Note: the PDK is modified. The flow below ran on IHP SG13G2 with a modified .lib file, in which the cells' delays, pin capacitances and power were randomly rescaled. The results are therefore not those of the original IHP SG13G2. The other PDK files (.lef, .gds, wire RC) are unchanged.

--- config.mk ---
export PLATFORM = ihp-sg13g2
export DESIGN_NAME = vend_controller
export DESIGN_NICKNAME = d
export VERILOG_FILES = /design/src/rtl/vend_pkg.sv /design/src/rtl/coin_acceptor.sv /design/src/rtl/vend_controller.sv
export SDC_FILE = /design/constraint.sdc
export NUM_CORES = 1
export LEC_CHECK = 0
export ABC_CLOCK_PERIOD_IN_PS = 2650
export BUFFER_PORTS_ARGS = -buffer_cell sg13g2_buf_1
export CAP_MARGIN = 10
export CORE_MARGIN = 24
export CORE_UTILIZATION = 40
export CTS_BUF_LIST = sg13g2_buf_16
export DETAILED_ROUTE_END_ITERATION = 7
export GPL_ROUTABILITY_DRIVEN = 0
export LIB_FILES = /design/modified/sg13g2_stdcell_typ_1p20V_25C.lib
export PLACE_DENSITY = 0.65
export SYNTH_ARGS = -nofsm -noshare
export SYNTH_HDL_FRONTEND = slang
export SYNTH_SLANG_ARGS = --single-unit
--- constraint.sdc ---
create_clock -name clk -period 2.65 [get_ports clk]
set_input_delay 0.53 -clock clk [delete_from_list [all_inputs] [get_ports clk]]
set_output_delay 0.53 -clock clk [all_outputs]
set_load 0.05 [all_outputs]
--- src/rtl/vend_pkg.sv ---
// Shared types and coin decode for the vending controller.
// Pure definitions: no logic, no latency, no flow control.
package vend_pkg;

    typedef enum logic [1:0] {
        IDLE   = 2'd0,
        CREDIT = 2'd1,
        VEND   = 2'd2,
        CHANGE = 2'd3
    } state_t;

    typedef enum logic [1:0] {
        NICKEL  = 2'b00,
        DIME    = 2'b01,
        QUARTER = 2'b10,
        INVALID = 2'b11
    } coin_t;

    localparam logic [2:0] NICKEL_VAL = 3'd1;

    // Coin worth in nickels; INVALID is worth nothing.
    function automatic logic [2:0] coin_value(input coin_t c);
        case (c)
            NICKEL:  return NICKEL_VAL;
            DIME:    return 3'd2;
            QUARTER: return 3'd5;
            default: return 3'd0;
        endcase
    endfunction

endpackage

--- src/rtl/coin_acceptor.sv ---
// Coin decode and credit-ceiling check; purely combinational, same-cycle result.
// No backpressure: a coin is either credited (add_en) or rejected (reject).
module coin_acceptor
    import vend_pkg::*;
#(
    parameter int CRED_W     = 5,
    parameter int MAX_CREDIT = 31
) (
    input  logic              coin_valid,
    input  logic [1:0]        coin_type,
    input  logic              accept_en,
    input  logic [CRED_W-1:0] credit,
    output logic              add_en,
    output logic [CRED_W-1:0] add_val,
    output logic              reject
);

    logic [2:0]      val;
    logic [CRED_W:0] sum;
    logic            bad;

    // One extra bit on the sum so a near-full credit cannot wrap past the ceiling.
    always_comb begin
        val     = coin_value(coin_t'(coin_type));
        sum     = {1'b0, credit} + (CRED_W+1)'(val);
        bad     = (coin_t'(coin_type) == INVALID) || (sum > (CRED_W+1)'(MAX_CREDIT));
        add_en  = coin_valid && accept_en && !bad;
        add_val = CRED_W'(val);
        reject  = coin_valid && !(accept_en && !bad);
    end

endmodule

--- src/rtl/vend_controller.sv ---
// Vending FSM: credit accumulation, vend handshake, nickel-per-cycle change; all outputs registered.
// vend_go held until vend_done; optional coin_return input when COIN_RETURN_EN is defined.
module vend_controller
    import vend_pkg::*;
#(
    parameter int PRICE      = 15,
    parameter int MAX_CREDIT = 31,
    parameter int CRED_W     = 5
) (
    input  logic              clk,
    input  logic              reset_n,
    input  logic              coin_valid,
    input  logic [1:0]        coin_type,
    input  logic              vend_req,
    input  logic              vend_done,
`ifdef COIN_RETURN_EN
    input  logic              coin_return,
`endif
    output logic              vend_go,
    output logic              coin_reject,
    output logic              change_pulse,
    output logic [3:0]        change_code,
    output logic [CRED_W-1:0] credit,
    output logic              busy
);

    localparam logic [CRED_W-1:0] PRICE_C = CRED_W'(PRICE);

    state_t            state_q, state_d;
    logic [CRED_W-1:0] credit_q, credit_d;
    logic [3:0]        code_q, code_d;
    logic              reject_q, reject_d;
    logic              vend_go_q, pulse_q, busy_q;
    logic              add_en, coin_rej, accept_en;
    logic [CRED_W-1:0] add_val;

    function automatic logic [3:0] sat15(input logic [CRED_W-1:0] c);
        return (c > CRED_W'(15)) ? 4'hF : 4'(c);
    endfunction

    assign accept_en = (state_q == IDLE) || (state_q == CREDIT);

    coin_acceptor #(
        .CRED_W     (CRED_W),
        .MAX_CREDIT (MAX_CREDIT)
    ) u_coin (
        .coin_valid (coin_valid),
        .coin_type  (coin_type),
        .accept_en  (accept_en),
        .credit     (credit_q),
        .add_en     (add_en),
        .add_val    (add_val),
        .reject     (coin_rej)
    );

    always_comb begin
        state_d  = state_q;
        credit_d = credit_q;
        code_d   = code_q;
        reject_d = coin_rej;
        case (state_q)
            IDLE, CREDIT: begin
                // A coin in the same cycle always wins; vend_req is a level and retries.
                if (add_en) begin
                    credit_d = credit_q + add_val;
                    code_d   = 4'd0;
                    state_d  = CREDIT;
                end else if (state_q == CREDIT && !coin_valid && vend_req
                             && credit_q >= PRICE_C) begin
                    credit_d = credit_q - PRICE_C;
                    state_d  = VEND;
                end
`ifdef COIN_RETURN_EN
                else if (state_q == CREDIT && !coin_valid && coin_return) begin
                    code_d  = sat15(credit_q);
                    state_d = CHANGE;
                end
`endif
            end
            VEND: begin
                if (vend_done) begin
                    code_d  = sat15(credit_q);
                    state_d = (credit_q != '0) ? CHANGE : IDLE;
                end
            end
            CHANGE: begin
                credit_d = credit_q - CRED_W'(NICKEL_VAL);
                if (credit_q <= CRED_W'(NICKEL_VAL)) state_d = IDLE;
            end
            default: state_d = IDLE;
        endcase
    end

    always_ff @(posedge clk or negedge reset_n) begin
        if (!reset_n) begin
            state_q   <= IDLE;
            credit_q  <= '0;
            code_q    <= '0;
            reject_q  <= 1'b0;
            vend_go_q <= 1'b0;
            pulse_q   <= 1'b0;
            busy_q    <= 1'b0;
        end else begin
            state_q   <= state_d;
            credit_q  <= credit_d;
            code_q    <= code_d;
            reject_q  <= reject_d;
            vend_go_q <= (state_d == VEND);
            pulse_q   <= (state_d == CHANGE);
            busy_q    <= (state_d == VEND) || (state_d == CHANGE);
        end
    end

    assign vend_go      = vend_go_q;
    assign coin_reject  = reject_q;
    assign change_pulse = pulse_q;
    assign change_code  = code_q;
    assign credit       = credit_q;
    assign busy         = busy_q;

endmodule

--- ihp-sg13g2_excerpts/config.mk ---
# From ihp-sg13g2/config.mk (excerpt)
# The design's config.mk overrides what is set with ?=.
export DONT_USE_CELLS += \
sg13g2_lgcp_1 \
sg13g2_sighold \
sg13g2_slgcp_1 \
sg13g2_dfrbp_2
export MIN_ROUTING_LAYER    ?= Metal2
export MAX_ROUTING_LAYER    ?= Metal5
--- ihp-sg13g2_excerpts/tech.lef ---
# From ihp-sg13g2/lef/sg13g2_tech.lef (excerpt)
LAYER Metal2
  TYPE ROUTING ;
  DIRECTION VERTICAL ;
  PITCH 0.48 ;
  WIDTH 0.20 ;
END Metal2
LAYER Metal3
  TYPE ROUTING ;
  DIRECTION HORIZONTAL ;
  PITCH 0.42 ;
  WIDTH 0.20 ;
END Metal3
LAYER Metal4
  TYPE ROUTING ;
  DIRECTION VERTICAL ;
  PITCH 0.48 ;
  WIDTH 0.20 ;
END Metal4
LAYER Metal5
  TYPE ROUTING ;
  DIRECTION HORIZONTAL ;
  PITCH 0.42 ;
  WIDTH 0.20 ;
END Metal5
# From ihp-sg13g2/lef/sg13g2_stdcell.lef (excerpt)
SITE CoreSite
  CLASS CORE ;
  SIZE 0.48 BY 3.78 ;
END CoreSite
--- ihp-sg13g2_excerpts/setRC.tcl ---
# From ihp-sg13g2/setRC.tcl (excerpt)
# Resistance in kohm and capacitance in pF, per um of wire. Final timing uses extracted values instead.
set_layer_rc -layer Metal2 -resistance 2.53519E-03 -capacitance 1.69121E-04
set_layer_rc -layer Metal3 -resistance 1.54329E-03 -capacitance 1.82832E-04
set_layer_rc -layer Metal4 -resistance 6.31424E-04 -capacitance 1.66454E-04
set_layer_rc -layer Metal5 -resistance 6.84051E-04 -capacitance 8.57431E-05
set_wire_rc -signal -resistance 2.07259E-03 -capacitance 1.73072E-04
set_wire_rc -clock -resistance 2.48603E-03 -capacitance 1.44812E-04
--- ihp-sg13g2_excerpts/modified/cells.lib ---
/* modified .lib: these are not the original PDK's values */
/* Excerpt of the modified library that the flow read. Cells: for some kinds of gate, the type with
   the most instances after synthesis (run 1). It also covers part of the worst setup path after
   layout (run 1). Delay tables are given for some arcs of that path, cut to the rows and columns
   near its slews and loads. Where several tables fit an arc's edges, the slowest sets its delay;
   tables that set no delay on this path are left out. Further tables are examples, with their first
   few index points only. Other cells, attributes and tables are omitted. */
/* /design/modified/sg13g2_stdcell_typ_1p20V_25C.lib (modified) */
library (sg13g2_stdcell_typ_1p20V_25C) {
  delay_model : table_lookup;
  capacitive_load_unit (1,pf);
  leakage_power_unit : "1pW";
  time_unit : "1ns";
  voltage_unit : "1V";
  nom_voltage : 1.2;
  power_lut_template (POWER_7x7ds1) {
    variable_1 : input_transition_time;
    variable_2 : total_output_net_capacitance;
  }
  lu_table_template (TIMING_DELAY_7x7ds1) {
    variable_1 : input_net_transition;
    variable_2 : total_output_net_capacitance;
  }
  power_lut_template (passive_POWER_7x1ds1) {
    variable_1 : input_transition_time;
  }
  cell (sg13g2_a221oi_1) {
    area : 14.5152;
    pin (Y) {
      direction : "output";
      function : "!((A1*A2)+(B1*B2)+C1)";
      max_capacitance : 0.3;
      timing () {
        related_pin : "B2";
        timing_sense : negative_unate;
        timing_type : combinational;
        when : "(A1 * !A2 * B1 * !C1)";
        cell_rise (TIMING_DELAY_7x7ds1) {
          index_1 ("0.0966, 0.174");
          index_2 ("0.001, 0.0234");
          values ( \
            "0.179872, 0.445619", \
            "0.207885, 0.48093" \
          );
        }
      }
    }
    pin (A1) {
      direction : "input";
      capacitance : 0.00347086;
      rise_capacitance : 0.00344126;
      fall_capacitance : 0.00350046;
    }
    pin (A2) {
      direction : "input";
      capacitance : 0.00351289;
      rise_capacitance : 0.00356939;
      fall_capacitance : 0.0034564;
    }
    pin (B1) {
      direction : "input";
      capacitance : 0.0034217;
      rise_capacitance : 0.00341197;
      fall_capacitance : 0.00343143;
    }
    pin (B2) {
      direction : "input";
      capacitance : 0.00353409;
      rise_capacitance : 0.00360974;
      fall_capacitance : 0.00345845;
    }
    pin (C1) {
      direction : "input";
      capacitance : 0.0033414;
      rise_capacitance : 0.00343204;
      fall_capacitance : 0.00325076;
    }
  }
  cell (sg13g2_a22oi_1) {
    area : 10.8486;
    cell_leakage_power : 80.5417;
    pin (Y) {
      direction : "output";
      function : "!((A1*A2)+(B1*B2))";
      max_capacitance : 0.3;
    }
    pin (A1) {
      direction : "input";
      capacitance : 0.00363122;
      rise_capacitance : 0.00360427;
      fall_capacitance : 0.00365818;
    }
    pin (A2) {
      direction : "input";
      capacitance : 0.00362196;
      rise_capacitance : 0.00368206;
      fall_capacitance : 0.00356187;
    }
    pin (B1) {
      direction : "input";
      capacitance : 0.00355431;
      rise_capacitance : 0.00371481;
      fall_capacitance : 0.00339382;
    }
    pin (B2) {
      direction : "input";
      capacitance : 0.00352801;
      rise_capacitance : 0.00360218;
      fall_capacitance : 0.00345384;
    }
  }
  cell (sg13g2_and4_1) {
    area : 14.5152;
    cell_leakage_power : 60.7636;
    pin (X) {
      direction : "output";
      function : "(A*B*C*D)";
      max_capacitance : 0.3;
      timing () {
        related_pin : "A";
        timing_sense : positive_unate;
        timing_type : combinational;
        cell_rise (TIMING_DELAY_7x7ds1) {
          index_1 ("0.0186, 0.0966");
          index_2 ("0.001, 0.0234, 0.039");
          values ( \
            "0.111507, 0.192717, 0.237374", \
            "0.140983, 0.222865, 0.267442" \
          );
        }
      }
    }
    pin (A) {
      direction : "input";
      capacitance : 0.00251196;
      rise_capacitance : 0.00249778;
      fall_capacitance : 0.00252613;
    }
    pin (B) {
      direction : "input";
      capacitance : 0.00264554;
      rise_capacitance : 0.00268208;
      fall_capacitance : 0.00260899;
    }
    pin (C) {
      direction : "input";
      capacitance : 0.00264066;
      rise_capacitance : 0.00268707;
      fall_capacitance : 0.00259425;
    }
    pin (D) {
      direction : "input";
      capacitance : 0.0026491;
      rise_capacitance : 0.00270551;
      fall_capacitance : 0.00259268;
    }
  }
  cell (sg13g2_buf_1) {
    area : 7.2576;
    cell_leakage_power : 48.5395;
    pin (X) {
      direction : "output";
      function : "A";
      max_capacitance : 0.3;
      timing () {
        related_pin : "A";
        timing_sense : positive_unate;
        timing_type : combinational;
        cell_rise (TIMING_DELAY_7x7ds1) {
          index_1 ("0.0186, 0.0966, 0.174");
          index_2 ("0.0234, 0.039");
          values ( \
            "0.122234, 0.168424", \
            "0.158182, 0.204448", \
            "0.181026, 0.227204" \
          );
        }
      }
    }
    pin (A) {
      direction : "input";
      capacitance : 0.00303294;
      rise_capacitance : 0.00307226;
      fall_capacitance : 0.00299363;
    }
  }
  cell (sg13g2_dfrbpq_1) {
    area : 48.9888;
    cell_leakage_power : 260.363;
    pin (Q) {
      direction : "output";
      function : "IQ";
      max_capacitance : 0.3;
      timing () {
        related_pin : "CLK";
        timing_sense : non_unate;
        timing_type : rising_edge;
        cell_rise (TIMING_DELAY_7x7ds1) {
          index_1 ("0.0186, 0.0966");
          index_2 ("0.001, 0.0234, 0.039");
          values ( \
            "0.146933, 0.208263, 0.24898", \
            "0.18225, 0.24412, 0.284946" \
          );
        }
      }
    }
    pin (CLK) {
      direction : "input";
      capacitance : 0.00371137;
      rise_capacitance : 0.00397893;
      fall_capacitance : 0.00339922;
      internal_power () {
        rise_power (passive_POWER_7x1ds1) {
          index_1 ("0.0186, 0.0966");
          values ( \
            "0.00718042, 0.00692933" \
          );
        }
      }
    }
    pin (D) {
      direction : "input";
      capacitance : 0.00190229;
      rise_capacitance : 0.00188877;
      fall_capacitance : 0.00191582;
    }
    pin (RESET_B) {
      direction : "input";
      capacitance : 0.00681612;
      rise_capacitance : 0.00682943;
      fall_capacitance : 0.00680503;
    }
    ff (IQ,IQN) {
      clear : "RESET_B'";
      clocked_on : "CLK";
      next_state : "D";
    }
  }
  cell (sg13g2_inv_1) {
    area : 5.4432;
    cell_leakage_power : 25.8313;
    pin (Y) {
      direction : "output";
      function : "!(A)";
      max_capacitance : 0.3;
      timing () {
        related_pin : "A";
        timing_sense : negative_unate;
        timing_type : combinational;
        cell_rise (TIMING_DELAY_7x7ds1) {
          index_1 ("0.0186, 0.0966, 0.174");
          index_2 ("0.001, 0.0234, 0.039");
          values ( \
            "0.0238551, 0.0984804, 0.148639", \
            "0.0462067, 0.14776, 0.199917", \
            "0.0573728, 0.186795, 0.245035" \
          );
        }
      }
    }
    pin (A) {
      direction : "input";
      capacitance : 0.0028101;
      rise_capacitance : 0.00286082;
      fall_capacitance : 0.0027594;
    }
  }
  cell (sg13g2_mux2_1) {
    area : 18.144;
    cell_leakage_power : 142.877;
    pin (X) {
      direction : "output";
      function : "(!S*A0)+(S*A1)";
      max_capacitance : 0.3;
      timing () {
        related_pin : "A0";
        timing_sense : positive_unate;
        timing_type : combinational;
        cell_rise (TIMING_DELAY_7x7ds1) {
          index_1 ("0.0186, 0.0966, 0.174");
          index_2 ("0.001, 0.0234, 0.039");
          values ( \
            "0.105757, 0.200291, 0.259712", \
            "0.153296, 0.248276, 0.307826", \
            "0.185647, 0.281822, 0.341564" \
          );
        }
      }
    }
    pin (A0) {
      direction : "input";
      capacitance : 0.00305861;
      rise_capacitance : 0.00310531;
      fall_capacitance : 0.00301189;
    }
    pin (A1) {
      direction : "input";
      capacitance : 0.00317307;
      rise_capacitance : 0.00321959;
      fall_capacitance : 0.00312655;
    }
    pin (S) {
      direction : "input";
      capacitance : 0.00555534;
      rise_capacitance : 0.00560625;
      fall_capacitance : 0.00550443;
    }
  }
  cell (sg13g2_nand2_2) {
    area : 10.8864;
    pin (Y) {
      direction : "output";
      function : "!(A*B)";
      max_capacitance : 0.6;
      timing () {
        related_pin : "B";
        timing_sense : negative_unate;
        timing_type : combinational;
        cell_fall (TIMING_DELAY_7x7ds1) {
          index_1 ("0.3294, 0.6408, 1.263");
          index_2 ("0.001, 0.0468, 0.078");
          values ( \
            "0.0699502, 0.202801, 0.26575", \
            "0.0873192, 0.267584, 0.34487", \
            "0.112988, 0.363836, 0.464487" \
          );
        }
      }
    }
    pin (A) {
      direction : "input";
      capacitance : 0.00575937;
      rise_capacitance : 0.00585475;
      fall_capacitance : 0.005664;
    }
    pin (B) {
      direction : "input";
      capacitance : 0.00588452;
      rise_capacitance : 0.00613088;
      fall_capacitance : 0.00563817;
    }
  }
  cell (sg13g2_nand3_1) {
    area : 9.072;
    cell_leakage_power : 72.3634;
    pin (Y) {
      direction : "output";
      function : "!(A*B*C)";
      max_capacitance : 0.3;
    }
    pin (A) {
      direction : "input";
      capacitance : 0.00296616;
      rise_capacitance : 0.00300321;
      fall_capacitance : 0.00292911;
    }
    pin (B) {
      direction : "input";
      capacitance : 0.00309977;
      rise_capacitance : 0.00320836;
      fall_capacitance : 0.00299119;
    }
    pin (C) {
      direction : "input";
      capacitance : 0.00306855;
      rise_capacitance : 0.00319326;
      fall_capacitance : 0.00294383;
    }
  }
  cell (sg13g2_nor2_1) {
    area : 7.2576;
    cell_leakage_power : 44.7787;
    pin (Y) {
      direction : "output";
      function : "!(A+B)";
      max_capacitance : 0.3;
      timing () {
        related_pin : "A";
        timing_sense : negative_unate;
        timing_type : combinational;
        cell_rise (TIMING_DELAY_7x7ds1) {
          index_1 ("0.0186, 0.0966");
          index_2 ("0.001, 0.0234");
          values ( \
            "0.0398505, 0.164271", \
            "0.0623301, 0.193838" \
          );
        }
      }
      internal_power () {
        related_pin : "B";
        rise_power (POWER_7x7ds1) {
          index_1 ("0.0186, 0.0966, 0.174");
          index_2 ("0.001, 0.0234");
          values ( \
            "0.00109499, 0.00129979", \
            "0.00105409, 0.00117563", \
            "0.00112963, 0.00116478" \
          );
        }
      }
    }
    pin (A) {
      direction : "input";
      capacitance : 0.00343597;
      rise_capacitance : 0.00340376;
      fall_capacitance : 0.00346817;
    }
    pin (B) {
      direction : "input";
      capacitance : 0.00329854;
      rise_capacitance : 0.00338183;
      fall_capacitance : 0.00321523;
    }
  }
  cell (sg13g2_o21ai_1) {
    area : 9.072;
    cell_leakage_power : 49.3896;
    pin (Y) {
      direction : "output";
      function : "!((A1+A2)*B1)";
      max_capacitance : 0.3;
      timing () {
        related_pin : "A2";
        timing_sense : negative_unate;
        timing_type : combinational;
        cell_rise (TIMING_DELAY_7x7ds1) {
          index_1 ("0.0966, 0.174");
          index_2 ("0.0234, 0.039, 0.0648");
          values ( \
            "0.30239, 0.431659, 0.644647", \
            "0.344154, 0.473948, 0.686983" \
          );
        }
      }
      internal_power () {
        related_pin : "B1";
        rise_power (POWER_7x7ds1) {
          index_1 ("0.0186, 0.0966, 0.174");
          index_2 ("0.001, 0.0234, 0.039");
          values ( \
            "0.00169162, 0.0022046, 0.00219698", \
            "0.00153842, 0.00196884, 0.00200777", \
            "0.00168653, 0.00182435, 0.00196055" \
          );
        }
      }
    }
    pin (A1) {
      direction : "input";
      capacitance : 0.00458531;
      rise_capacitance : 0.00471128;
      fall_capacitance : 0.00445933;
    }
    pin (A2) {
      direction : "input";
      capacitance : 0.00454322;
      rise_capacitance : 0.00479745;
      fall_capacitance : 0.00428898;
    }
    pin (B1) {
      direction : "input";
      capacitance : 0.0043651;
      rise_capacitance : 0.00448748;
      fall_capacitance : 0.00424271;
    }
  }
  cell (sg13g2_or2_1) {
    area : 9.072;
    cell_leakage_power : 55.1496;
    pin (X) {
      direction : "output";
      function : "(A+B)";
      max_capacitance : 0.3;
      timing () {
        related_pin : "A";
        timing_sense : positive_unate;
        timing_type : combinational;
        cell_rise (TIMING_DELAY_7x7ds1) {
          index_1 ("0.0186, 0.0966");
          index_2 ("0.001, 0.0234");
          values ( \
            "0.052421, 0.113777", \
            "0.0869833, 0.148826" \
          );
        }
      }
    }
    pin (A) {
      direction : "input";
      capacitance : 0.00274031;
      rise_capacitance : 0.00272982;
      fall_capacitance : 0.00275079;
    }
    pin (B) {
      direction : "input";
      capacitance : 0.0025498;
      rise_capacitance : 0.00260735;
      fall_capacitance : 0.00249225;
    }
  }
  cell (sg13g2_xnor2_1) {
    area : 14.5152;
    cell_leakage_power : 97.3835;
    pin (Y) {
      direction : "output";
      function : "!(A^B)";
      max_capacitance : 0.3;
    }
    pin (A) {
      direction : "input";
      capacitance : 0.0062964;
      rise_capacitance : 0.00633358;
      fall_capacitance : 0.00625923;
    }
    pin (B) {
      direction : "input";
      capacitance : 0.00569891;
      rise_capacitance : 0.00572276;
      fall_capacitance : 0.00567505;
    }
  }
  cell (sg13g2_xor2_1) {
    area : 14.5152;
    pin (X) {
      direction : "output";
      function : "(A^B)";
      max_capacitance : 0.3;
      timing () {
        related_pin : "B";
        timing_sense : positive_unate;
        timing_type : combinational;
        when : "!A";
        cell_rise (TIMING_DELAY_7x7ds1) {
          index_1 ("0.0966, 0.174, 0.3294");
          index_2 ("0.001, 0.0234");
          values ( \
            "0.0934349, 0.208416", \
            "0.112172, 0.22722", \
            "0.139836, 0.255166" \
          );
        }
      }
    }
    pin (A) {
      direction : "input";
      capacitance : 0.0064347;
      rise_capacitance : 0.00651129;
      fall_capacitance : 0.00635811;
    }
    pin (B) {
      direction : "input";
      capacitance : 0.00575188;
      rise_capacitance : 0.00584278;
      fall_capacitance : 0.00566098;
    }
  }
}
# results with the modified .lib
; Yosys cells after proc, flatten, opt, wreduce, memory -nomap -nowiden
; Index checks and enable logic that the tools add are counted.
[totals]
latchBits = 0
word_cells = 61
mem_bits_ro = 0
mem_count = 0
input_bits = 7
output_inout_bits = 13
ff_bits = 15
ram_bits = 0
[op_classes]
n_addsub = 4
shifts = 0
n_mul = 0
n_bitwise = 0
order_cmp = 4
eq_ne = 11
mux = 14
n_div = 0
reduce_logical = 21
[op_table]
columns = operator, n
row1 = "2-bit equality test, second input constant", 6
row2 = 4-bit two-way mux, 3
row3 = 2-bit two-way mux, 5
row4 = 5-bit two-way mux, 2
row5 = 5-bit one-hot mux with 2 select lines, 1
row6 = 3-bit one-hot mux with 3 select lines, 1
row7 = 4-bit one-hot mux with 2 select lines, 1
row8 = 1-bit logical AND, 7
row9 = 5-bit by 3-bit adder with 6-bit output, 1
row10 = "6-bit by 5-bit greater-than comparator with 1-bit output, second input constant", 1
row11 = 2-bit one-hot mux with 3 select lines, 1
row12 = 5-bit by 3-bit adder with 5-bit output, 1
row13 = "5-bit by 4-bit >= comparator with 1-bit output, second input constant", 1
row14 = "5-bit by 4-bit greater-than comparator with 1-bit output, second input constant", 1
row15 = "5-bit by 1-bit <= comparator with 1-bit output, second input constant", 1
row16 = 5-bit nonzero test, 1
row17 = "5-bit by 1-bit subtractor with 5-bit output, second input constant", 1
row18 = "5-bit by 4-bit subtractor with 5-bit output, second input constant", 1
row19 = "2-bit by 1-bit equality test with 1-bit output, second input constant", 2
row20 = 2-bit logical NOT, 2
row21 = "2-bit != test, second input constant", 2
row22 = 2-bit nonzero test, 2
row23 = 1-bit logical NOT, 3
row24 = 1-bit logical OR, 3
row25 = 4 further kinds, 4

; Logic depth before layout (Yosys ltp)
; Gate-level depths: netlist (run 1).
[depth]
word_depth = 11
mapped_depth = 7
depth_no_buf = 6

; Modules after synthesis
; From an unflattened synthesis (run 1), not the netlist that was laid out.
[hier_totals]
hier_cells = 129
hier_area_um2 = 1783.5
[by_module_without_submodules]
columns = module, seq_area_each_um2, n_inst, area_each_um2, cells_each
row1 = vend_controller, 685.8, 1, 1620.2, 110
row2 = coin_acceptor, 0.0, 1, 163.3, 19

; Least setup slack after synthesis (run 1)
; Ideal clock, no wire load.
[synth_path]
kind = input to register
from = input port coin_type[1]
to = register credit_q[2] (netlist: credit[2])
setup_time_ns = 0.142
path_slack_ns = 0.989
path_buffers = 0
arrival_time_ns = 1.519
t_required_ns = 2.508
path_stages = 6
path_cell_list = nand2b_1 > o21ai_1 > o21ai_1 > nand2_2 > mux2_1 > a221oi_1
[synth_via]
elab_chain_len = 9
elab_cells_between_ends = 15
classes_between = 2 x add/sub / 1 x order compare / 4 x eq/ne / 3 x mux / 5 x reduce/logical
[synth_rtl]
columns = element, line_no
row1 = "start, declared", vend_controller.sv:13  ; input logic [1:0] coin_type,
row2 = "2-bit equality test, or another cell as far along", vend_pkg.sv:23  ; case (c)
row3 = 3-bit one-hot mux with 3 select lines, vend_pkg.sv:23
row4 = 5-bit by 3-bit adder with 6-bit output, coin_acceptor.sv:25  ; sum = {1'b0, credit} + (CRED_W+1)'(val);
row5 = 6-bit by 5-bit greater-than comparator with 1-bit output, coin_acceptor.sv:26  ; bad = (coin_t'(coin_type) == INVALID) || (sum > (CRED_W+1)'(MAX_CREDIT));
row6 = 1-bit logical OR, coin_acceptor.sv:26
row7 = 1-bit logical NOT, coin_acceptor.sv:27  ; add_en = coin_valid && accept_en && !bad;
row8 = 1-bit logical AND, coin_acceptor.sv:27
row9 = 5-bit two-way mux or 3-bit != test (tied branches), -
row10 = 5-bit one-hot mux with 2 select lines or 2-bit AND reduction (tied branches), -
row11 = "end signal, assigned", vend_controller.sv:105  ; credit_q <= credit_d;
row12 = "end, declared", vend_controller.sv:30  ; logic [CRED_W-1:0] credit_q, credit_d;
; Several ways; a longest one is shown, not always the timed one.
; A chain may end at the register's enable or synchronous reset.

; Worst setup path in the final report (run 1)
[layout_path]
from = input port coin_type[0]
to = register credit_q[4] (netlist: credit[4])
; The elaborated chain is that of the path after synthesis.

; Use of the excerpt's cells after synthesis (run 1)
[synth_cell_usage]
columns = cell_type, n, area_um2
row1 = o21ai_1, 16, 145.2
row2 = dfrbpq_1, 14, 685.8
row3 = nor2_1, 12, 87.1
row4 = nand3_1, 9, 81.6
row5 = inv_1, 9, 49.0
row6 = a22oi_1, 6, 65.1
row7 = xnor2_1, 3, 43.5
row8 = or2_1, 3, 27.2
row9 = a221oi_1, 2, 29.0
row10 = xor2_1, 2, 29.0
row11 = buf_1, 2, 14.5
row12 = mux2_1, 1, 18.1
row13 = and4_1, 1, 14.5
row14 = nand2_2, 1, 10.9
row15 = types not in the excerpt (11), 29, 286.7
row16 = all cells, 110, 1587.4

; Worst setup path after layout (run 1), arc by arc
; Loads are pin plus wire capacitance. Wire resistance can move a delay away from a plain table lookup.
[layout_path_start]
kind = input to register
input_arrival_ns = 0.5300
[layout_arcs]
columns = cell_type, pins, edges, input_wire_delay_ns, input_slew_ns, fanout, load_cap_pF, cell_delay_ns
row1 = buf_1, A to X, rise to rise, 0.0001, 0.0001, 8, 0.0331, 0.1423
row2 = nand3b_1, A_N to Y, rise to rise, 0.0002, 0.1488, 1, 0.0053, 0.0922
row3 = o21ai_1, B1 to Y, rise to fall, 0.0000, 0.0442, 3, 0.0137, 0.1134
row4 = o21ai_1, A2 to Y, fall to rise, 0.0000, 0.1160, 5, 0.0259, 0.3337
row5 = nand2_2, B to Y, rise to fall, 0.0003, 0.3379, 4, 0.0195, 0.1243
row6 = buf_1, A to X, fall to fall, 0.0002, 0.0843, 6, 0.0296, 0.1593
row7 = a221oi_1, B2 to Y, fall to rise, 0.0004, 0.1034, 1, 0.0084, 0.2700
row8 = xor2_1, B to X, rise to rise, 0.0001, 0.2250, 1, 0.0022, 0.1276
[layout_capture]
arrival_time_ns = 1.8941
t_required_ns = 2.6682
path_slack_ns = 0.7741

# results with the modified .lib
==> results.py, run 1 <==
metrics = {
    "clock_network": {
        "clock_tree.buffer_depth": 2,
        "cts_buffers": 3,
        "clkTransAtPathRegs_ns": 0.02,
        "cts_max_level": 1,
        "clkSinkCount": 14,
        "cts_tree": "built",
        "hold_buffers": 0,
        "clk_latency_ns": 0.13,
        "postCtsResizedCells": 0,
        "cts_root_buf": "buf_16",
        "post_cts.repair.setup_buffers": 0,
    },
    "yosys": {
        "synth_top_area_share_pct": 43.2,
        "synth_comb_area_leader": "simple AND/OR/NAND/NOR gates",
        "synth.area.top_cells": "dfrbpq_1 (43%), o21ai_1 (9.1%), nor2_1 (5.5%), nand3_1 (5.1%), nand2_1 (4.1%)",
        "synth_seq_cells": 14,
        "synth_xor_area_share_pct": 4.57,
        "synth.distinct_cells": 25,
        "synth_ff_type": "dfrbpq_1",
        "synthMuxAreaShare_pct": 1.14,
        "synth_common_cells": "o21ai_1 (16), dfrbpq_1 (14), nor2_1 (12)",
        "synth_compound_area_share_pct": 20.1,
        "synth_fp_nets": 117,
        "syn_inst": 110,
        "yosysTopAreaCell": "dfrbpq_1",
        "ys.warnings.count": 1,
        "synth_area_mm2": 0.00159,
        "yosysSeqAreaShare_pct": 43.2,
        "yosysMostFrequentCell": "o21ai_1",
        "avgSynthCellArea_um2": 14.4,
        "synth_simple_gate_area_share_pct": 24.6,
    },
    "final_layout": {
        "n_antenna_cell": 0,
        "drive_gt1_share_pct": 2.96,
        "fillers": 237,
        "nNetsFinal": 144,
        "area_growth_pct": 17.1,
    },
    "power": {
        "p_total_mw": 1.03,
        "ir_worst_vdd_v": 0.00217,
        "p_leak_nw": 73.8,
        "power_density_mw_per_mm2": 553,
    },
    "critical_path": {
        "r2r_cells": 7,
        "critPathLaunchType": "input port",
        "required_ns": 2.67,
        "critPathCaptureType": "flip-flop",
        "cp_max_fo": 8,
        "arrival_ns": 1.89,
        "crit_type": "input port to flip-flop",
    },
    "floorplan": {
        "core_mm2": 0.00380,
        "fp.dieH_um": 111,
        "rows": 16,
        "pin_count": 20,
        "initial_core_util_pct": 41.7,
        "die_w_um": 111,
        "dieArea_mm2": 0.0123,
        "n_tap_cell": 0,
    },
    "detailed_routing": {
        "wl_metal4_um": 24,
        "maxUsedRoutingLayer": "Metal4",
        "viasPerCell": 6.21,
        "firstDrtPassIters": 4,
        "num_vias": 838,
        "drtIter0Drc": 113,
        "drt-metal2-wl_um": 1850,
        "wl_metal3_um": 1320,
        "totalWireLength_um": 3200,
        "post_drt_wl_per_cell_um": 23.7,
        "antenna_left": 0,
        "drc": 0,
    },
    "global_route": {
        "grt_pass1_vias": 821,
        "grt_pass1_wl_um": 5160,
        "grt_start_max_net_pins": 9,
        "grtUsageTotal_pct": 3.74,
        "overflow": 0,
        "antenna_found_initial": 0,
    },
    "sta": {
        "post-route-min-period_ns": 1.88,
        "setup_violations": 0,
        "rsz0062_at_grt": "no",
        "setup-tns-final_ns": 0,
        "relSlewSlack_pct": 86.5,
        "fanout_violations": 0,
        "worst_pin_slew_ns": 0.338,
        "hold_viol": 0,
        "fin_ws_ns": 0.774,
        "skew_ns": 0.000434,
        "finalCritPeriodShare_pct": 70.8,
        "whs_ns": 0.281,
        "drv_slew": 0,
        "fmax_ghz": 0.533,
    },
    "min_path": {
        "hp-class": "flip-flop to flip-flop",
        "min_path_cells": 2,
    },
    "run": {
        "cap_violations": 0,
    },
    "place": {
        "portBuffers": 19,
        "place_hpwl_um": 2600,
        "pre_cts_slack_ns": 0.656,
    },
    "outcome": {
        "status": "completed",
    },
}
==> logic make-up after synthesis <==
| logic type | after synthesis |
|---|---|
| simple gates | 45 |
| compound gates | 32 |
| mux | 1 |
| xor+xnor | 5 |
| flops | 14 |
| buf+inv | 13 |
==> routing by layer <==
layer	track usage, %	vias to the layer above
Metal1	-	443
Metal2	10.1	386
Metal3	5.41	9
Metal4	0	0
Metal5	0	-
==> cell type report <==
type                            instances  area (µm²)  share of cell area, %
Sequential cell                        14         686                   36.9
Clock buffer                            3         136                   7.32
Multi-Input combinational cell         83         800                   43.0
Timing Repair Buffer                   26         189                   10.1
Inverter                                9        49.0                   2.63
==> report_power, final <==
| part | switching, mW | internal [mW] | total (mW) |
|---|---|---|---|
| combinational | 0.390 | 0.125 | 0.515 |
| clock | 0.0689 | 0.106 | 0.175 |
| sequential | 0.0632 | 0.276 | 0.339 |
| total | 0.522 | 0.507 | 1.03 |
==> state kept, by name (all words and copies together) (netlist names) <==
signal,cells
coin_reject,1
state_q,2
credit,5
change_code,4
vend_go,1
change_pulse,1
==> final timing paths <==
check / from / end / slack, ns
setup / recovery: coin_type[0] / credit[4]$_DFFE_PN0P_ / 0.77
hold / removal: change_code[0]$_DFFE_PN0P_ / change_code[0]$_DFFE_PN0P_ / 0.28
hold reg to reg: change_code[0]$_DFFE_PN0P_ / change_code[0]$_DFFE_PN0P_ / 0.28
min in group asynchronous: reset_n / change_pulse$_DFF_PN0_ / 0.77
setup reg to reg: credit[1]$_DFFE_PN0P_ / credit[4]$_DFFE_PN0P_ / 1.07
max in group asynchronous: reset_n / credit[0]$_DFFE_PN0P_ / 1.53
==> layout by cell type, fill, tap and decap left out <==
cell      synthesis  routed
and4_1            1       1
nand2b_1          1       1
nand3b_1          3       3
nor3_1            1       1
and2_1            1       1
inv_1             9       9
or2_1             3       3
dfrbpq_1         14      14
buf_1             2      26
mux2_1            1       1
nand2_2           1       1
a21oi_1           6       6
nand4_1           1       1
nor2b_1           3       3
nor2_1           12      12
a21o_1            2       2
nand3_1           9       9
xor2_1            2       2
nand2_1           9       9
a22oi_1           6       6
a221oi_1          2       2
o21ai_1          16      16
xnor2_1           3       3
buf_16            0       3
==> through the flow <==
| stage | area, µm² | utilization [%] | cells |
|---|---|---|---|
| finish | 1860 | 48.9 | 135 |
| global route | 1860 | 48.9 | 135 |
| CTS | 1860 | 48.9 | 135 |
| detailed placement | 1720 | 45.3 | 132 |
| global placement | 1720 | 45.3 | 132 |
| floorplan | 1590 | - | 110 |
==> critical path: stages <==
cell	delay [ns]
buf_1	0.14
nand3b_1	0.09
o21ai_1	0.11
o21ai_1	0.33
nand2_2	0.12
buf_1	0.16
a221oi_1	0.27
xor2_1	0.13
Power figures use the tool's default switching activity.
==> inputs of run 2 (changes only) <==
--- a/config.mk
+++ b/config.mk
@@ -5,7 +5,7 @@
 export SDC_FILE = /design/constraint.sdc
 export NUM_CORES = 1
 export LEC_CHECK = 0
-export ABC_CLOCK_PERIOD_IN_PS = 2650
+export ABC_CLOCK_PERIOD_IN_PS = 1770
 export BUFFER_PORTS_ARGS = -buffer_cell sg13g2_buf_1
 export CAP_MARGIN = 10
 export CORE_MARGIN = 24
==> constraint.sdc (replaced) <==
create_clock -name clk -period 1.77 [get_ports clk]
set_input_delay 0.354 -clock clk [delete_from_list [all_inputs] [get_ports clk]]
set_output_delay 0.354 -clock clk [all_outputs]
set_load 0.05 [all_outputs]
# results with the modified .lib
==> run 2 against run 1 <==
Against the previous run:
- clock power rose by 50%
- clock-buffer cell count unchanged
- combinational power is 49% higher
- flip-flop and latch count unchanged
- clock skew about the same
- sequential power grew 50%
- global-route usage about the same
- worst setup slack got worse by 0.58 ns
- critical endpoint is now credit[2]$_DFFE_PN0P_
- largest power group unchanged
==> results.py, run 2 (same netlist as run 1, synthesis figures left out) <==
metrics = {
    "outcome": {
        "status": "completed",
    },
    "floorplan": {
        "pin_count": 20,
        "initial_core_util_pct": 41.7,
        "core_mm2": 0.00380,
        "rows": 16,
        "dieArea_mm2": 0.0123,
        "fp.dieH_um": 111,
        "die_w_um": 111,
        "n_tap_cell": 0,
    },
    "clock_network": {
        "hold_buffers": 0,
        "postCtsResizedCells": 0,
        "clk_latency_ns": 0.13,
        "clkTransAtPathRegs_ns": 0.03,
        "clkSinkCount": 14,
        "cts_max_level": 1,
        "cts_buffers": 3,
        "cts_root_buf": "buf_16",
        "post_cts.repair.setup_buffers": 0,
        "clock_tree.buffer_depth": 2,
        "cts_tree": "built",
    },
    "power": {
        "p_leak_nw": 73.2,
        "power_density_mw_per_mm2": 821,
        "ir_worst_vdd_v": 0.00267,
    },
    "final_layout": {
        "final_cell_mix": "buf_1 (27), o21ai_1 (16), dfrbpq_1 (14)",
        "layout.cells.non_filler": 137,
        "area_growth_pct": 18.2,
        "finalInstanceArea_mm2": 0.00188,
        "nNetsFinal": 146,
        "n_antenna_cell": 0,
        "largest_register_ffs": 5,
        "final_common_cell": "buf_1",
        "drive_gt1_share_pct": 3.65,
    },
    "sta": {
        "post-route-min-period_ns": 1.58,
        "finalCritPeriodShare_pct": 89.1,
        "skew_ns": 0.000791,
        "relSlewSlack_pct": 86.2,
        "setup-tns-final_ns": 0,
        "whs_ns": 0.281,
        "drv_slew": 0,
        "worst_pin_slew_ns": 0.347,
        "fanout_violations": 0,
        "setup_violations": 0,
        "rsz0062_at_grt": "no",
        "hold_viol": 0,
        "fmax_ghz": 0.634,
        "fin_ws_ns": 0.193,
    },
    "global_route": {
        "grt_start_max_net_pins": 9,
        "grtUsageTotal_pct": 3.78,
        "antenna_found_initial": 0,
        "grt_pass1_wl_um": 5360,
        "grt_pass1_vias": 870,
        "overflow": 0,
    },
    "run": {
        "cap_violations": 0,
    },
    "place": {
        "dpl_cell_area_mm2": 0.00174,
        "pre_cts_slack_ns": 0.0766,
        "place_hpwl_um": 2640,
        "portBuffers": 19,
        "placed_cells": 134,
    },
    "critical_path": {
        "required_ns": 1.76,
        "arrival_ns": 1.57,
        "path_cells": "buf_1 > nand3b_1 > o21ai_1 > o21ai_1 > nand2_2 > mux2_1 > a221oi_1",
        "critPathCaptureType": "flip-flop",
        "critPathLaunchType": "input port",
        "slowest_stage": "o21ai_1",
        "path_common_cell": "o21ai_1",
        "crit_type": "input port to flip-flop",
        "cp_slowest_stage_delay_ns": 0.33,
        "cp_max_fo": 8,
    },
    "detailed_routing": {
        "drc": 0,
        "drtIter0Drc": 72,
        "totalWireLength_um": 3250,
        "antenna_left": 0,
        "num_vias": 857,
        "viasPerCell": 6.26,
        "firstDrtPassIters": 4,
        "post_drt_wl_per_cell_um": 23.7,
    },
    "min_path": {
        "hp-class": "flip-flop to flip-flop",
    },
}
run 2: routing by layer:
metal | track usage [%] | vias up | wire [µm]
Metal1 | - | 448 | -
Metal2 | 9.99 | 391 | 1770
Metal3 | 5.67 | 18 | 1390
Metal4 | 0 | 0 | 89
Metal5 | 0 | - | 0
run 2: cell type report:
| cell class | count | area [µm²] |
|---|---|---|
| clock buffer | 3 | 136 |
| fill | 231 | 1930 |
| multi-input combinational | 83 | 800 |
| sequential | 14 | 686 |
| inverter | 9 | 49.0 |
| timing repair buffer | 28 | 205 |
run 2: report_power, final:
part / switching (mW) / internal [mW] / total [mW]
clock network: 0.104 / 0.158 / 0.262
logic: 0.577 / 0.191 / 0.768
registers: 0.0971 / 0.413 / 0.510
total: 0.778 / 0.762 / 1.54
run 2: worst max-delay path: cells and delay by family:
kind | cells | cell delay [ns]
compound gates | 3 | 0.62
simple gates | 2 | 0.24
mux | 1 | 0.20
buf+inv | 1 | 0.15
run 2: per-stage QoR:
stage	util, %	total power [mW]
final	49.3	1.54
after global routing	49.3	1.66
after CTS	49.3	1.55
after detailed placement	45.8	1.29
after global placement	45.8	1.28
after floorplan	-	1.10
run 2: path summary, 6_finish.rpt:
path | slack (ns) | to | cells after the start | from
worst max-delay path | 0.19 | credit[2]$_DFFE_PN0P_ | 7 | coin_type[0]
worst min-delay path | 0.28 | change_code[0]$_DFFE_PN0P_ | 2 | change_code[0]$_DFFE_PN0P_
worst max register to register | 0.24 | credit[4]$_DFFE_PN0P_ | 7 | credit[1]$_DFFE_PN0P_
worst min register to register | 0.28 | change_code[0]$_DFFE_PN0P_ | 2 | change_code[0]$_DFFE_PN0P_
max in group asynchronous | 0.95 | change_code[3]$_DFFE_PN0P_ | 2 | reset_n
min in group asynchronous | 0.58 | change_pulse$_DFF_PN0_ | 1 | reset_n
==> inputs of run 3 (changes only) <==
--- a/config.mk
+++ b/config.mk
@@ -5,6 +5,7 @@
 export SDC_FILE = /design/constraint.sdc
 export NUM_CORES = 1
 export LEC_CHECK = 0
+export ABC_AREA = 1
 export ABC_CLOCK_PERIOD_IN_PS = 1770
 export BUFFER_PORTS_ARGS = -buffer_cell sg13g2_buf_1
 export CAP_MARGIN = 10
# results with the modified .lib
==> run 3 against run 2 <==
Against the previous run:
- global-route usage decreased by 0.13 points
- critical path depth is 6 higher
- clock skew is 0.00069 ns lower
- clock-buffer cell count is the same
- worst setup slack better by 0.29 ns
- critical endpoint is now credit[3]$_DFFE_PN0P_
==> results.py, run 3 <==
metrics = {
    "final_layout": {
        "nNetsFinal": 160,
        "final_common_cell": "nand2_1",
        "n_antenna_cell": 0,
        "largest_register_ffs": 5,
        "drive_gt1_share_pct": 6.62,
        "area_growth_pct": 16.5,
        "final_cell_mix": "nand2_1 (47), buf_1 (20), inv_1 (18)",
        "layout.cells.non_filler": 151,
    },
    "clock_network": {
        "postCtsResizedCells": 0,
        "clkSinkCount": 14,
        "cts_tree": "built",
        "clk_latency_ns": 0.13,
        "clock_tree.buffer_depth": 2,
        "cts_max_level": 1,
        "hold_buffers": 0,
        "post_cts.repair.setup_buffers": 0,
        "cts_buffers": 3,
        "cts_root_buf": "buf_16",
        "clkTransAtPathRegs_ns": 0.02,
    },
    "yosys": {
        "yosysSeqAreaShare_pct": 42.5,
        "syn_inst": 129,
        "synth.area.top_cells": "dfrbpq_1 (42%), nand2_1 (21%), nand3_1 (7.3%), o21ai_1 (6.2%), inv_1 (6.1%)",
        "synth_xor_area_share_pct": 2.70,
        "synth_simple_gate_area_share_pct": 38.7,
        "synth_top_area_share_pct": 42.5,
        "synthMuxAreaShare_pct": 0,
        "synth_ff_type": "dfrbpq_1",
        "synth_fp_nets": 136,
        "ys.warnings.count": 1,
        "synth_area_mm2": 0.00161,
        "synth.distinct_cells": 17,
        "synth_seq_cells": 14,
        "yosysMostFrequentCell": "nand2_1",
        "yosysTopAreaCell": "dfrbpq_1",
        "synth_comb_area_leader": "simple AND/OR/NAND/NOR gates",
        "synth_compound_area_share_pct": 6.97,
        "synth_common_cells": "nand2_1 (47), inv_1 (18), dfrbpq_1 (14), nand3_1 (13), o21ai_1 (11)",
        "avgSynthCellArea_um2": 12.5,
    },
    "global_route": {
        "grt_pass1_vias": 854,
        "grt_pass1_wl_um": 5050,
        "overflow": 0,
        "antenna_found_initial": 0,
        "grtUsageTotal_pct": 3.65,
        "grt_start_max_net_pins": 9,
    },
    "power": {
        "p_seq_share_pct": 34.3,
        "p_sw_share_pct": 48.7,
        "p_int_uw": 719,
        "switchingPower_uw": 682,
        "pwr-share-clk_pct": 18.6,
        "power_density_mw_per_mm2": 745,
        "p_leak_nw": 74.2,
        "ir_worst_vdd_v": 0.00622,
        "combPwrFrac_pct": 47.0,
    },
    "detailed_routing": {
        "drtIter0Drc": 69,
        "antenna_left": 0,
        "viasPerCell": 5.25,
        "post_drt_wl_per_cell_um": 20.2,
        "totalWireLength_um": 3050,
        "drc": 0,
        "firstDrtPassIters": 4,
        "num_vias": 792,
    },
    "floorplan": {
        "dieArea_mm2": 0.0124,
        "die_w_um": 112,
        "core_mm2": 0.00383,
        "fp.dieH_um": 112,
        "initial_core_util_pct": 42.1,
        "pin_count": 20,
        "rows": 16,
        "n_tap_cell": 0,
    },
    "critical_path": {
        "arrival_ns": 1.31,
        "crit_path_start": "coin_type[0]",
        "critPathCaptureType": "flip-flop",
        "r2r_start": "credit[2]$_DFFE_PN0P_",
        "cp_max_fo": 8,
        "crit_type": "input port to flip-flop",
        "required_ns": 1.80,
        "critPathLaunchType": "input port",
        "path_cells": "buf_1 > inv_4 > nand2b_1 > nand3_1 > nand2_2 > nand4_1 > nand3_1 > nand2_2 > nand2_1 > inv_2 > nand2_1 > nand2_1 > nand2_1",
        "r2r_end": "credit[3]$_DFFE_PN0P_",
        "path_common_cell": "nand2_1",
        "r2r_cells": 10,
        "reg2reg_setup_slack_ns": 0.53,
        "slowest_stage": "nand3_1",
        "cp_slowest_stage_delay_ns": 0.17,
    },
    "sta": {
        "rsz0062_at_grt": "no",
        "relSlewSlack_pct": 88.4,
        "worst_pin_slew_ns": 0.291,
        "setup_violations": 0,
        "setup-tns-final_ns": 0,
        "post-route-min-period_ns": 1.29,
        "drv_slew": 0,
        "finalCritPeriodShare_pct": 72.6,
        "fanout_violations": 0,
        "hold_viol": 0,
        "skew_ns": 0.000103,
        "fmax_ghz": 0.778,
    },
    "min_path": {
        "holdPathEnd": "change_code[2]$_DFFE_PN0P_",
        "hp-class": "flip-flop to flip-flop",
        "min_path_cells": 2,
        "min_from": "change_code[2]$_DFFE_PN0P_",
    },
    "place": {
        "portBuffers": 19,
        "placed_cells": 148,
        "place_hpwl_um": 2490,
    },
    "run": {
        "cap_violations": 0,
    },
    "outcome": {
        "status": "completed",
    },
}
-- run 3: changes by cell type in the layout (fill, tap and decap cells not counted), sizes merged, moves of 4 or more --
cell / previous run / this run
nand2: 10 / 49
buf: 31 / 23
nand3: 9 / 13
a22oi: 6 / 0
nor2: 12 / 3
o21ai: 16 / 11
inv: 9 / 22
nand2b: 1 / 6
a21oi: 6 / 0
-- run 3: cells by family (layout without fill, tap and decap cells) --
logic type             count (synthesis)  after routing
XOR/XNOR                               3              3
flip-flops                            14             14
buffers and inverters                 23             45
AND/OR/NAND/NOR                       77             77
AO/OA/AOI/OAI                         12             12
-- run 3: worst max-delay path by stage --
stage                                      end  slack (ns)  depth (start not counted)
CTS                 change_code[2]$_DFFE_PN0P_        0.49                         11
global placement         credit[3]$_DFFE_PN0P_        0.41                         13
global route        change_code[2]$_DFFE_PN0P_        0.34                         11
finish                   credit[3]$_DFFE_PN0P_        0.48                         13
floorplan           change_code[0]$_DFFE_PN0P_        0.54                          9
detailed placement  change_code[2]$_DFFE_PN0P_        0.35                         11
-- run 3: per-stage QoR --
step	instance area (µm²)	power [mW]	hold WS, ns	util (%)	setup slack, ns
after floorplan	1610	0.994	0.350	-	0.537
after global placement	1750	1.14	0.270	45.5	0.411
after detailed placement	1750	1.15	0.283	45.5	0.347
after CTS	1880	1.42	0.291	49.1	0.494
after global routing	1880	1.52	0.306	49.1	0.345
final	1880	1.40	0.285	49.1	0.485
-- run 3: critical path: cells and delay by family --
kind | cells | cell delay [ns]
AND/OR/NAND/NOR | 10 | 0.77
buffers and inverters | 3 | 0.19
-- run 3: cell type report --
class | instances | area (µm²)
flip-flops and latches | 14 | 686
multi-input cells | 92 | 780
clock buffers | 3 | 136
repair buffers | 20 | 145
fillers | 247 | 1950
inverters | 22 | 134
-- run 3: layer usage --
layer	wire (µm)	vias up	track usage, %
Metal2	1740	331	9.90
Metal4	39	0	0
Metal5	0	-	0
Metal1	-	457	-
Metal3	1280	4	5.27
-- run 3: power by group through the flow --
| stage | Clock (mW) | Combinational [mW] | Sequential [mW] |
|---|---|---|---|
| after floorplan | 0 | 0.359 | 0.634 |
| after global placement | 0 | 0.658 | 0.481 |
| after detailed placement | 0 | 0.667 | 0.483 |
| after CTS | 0.269 | 0.670 | 0.483 |
| after global routing | 0.282 | 0.734 | 0.501 |
| final | 0.261 | 0.659 | 0.481 |
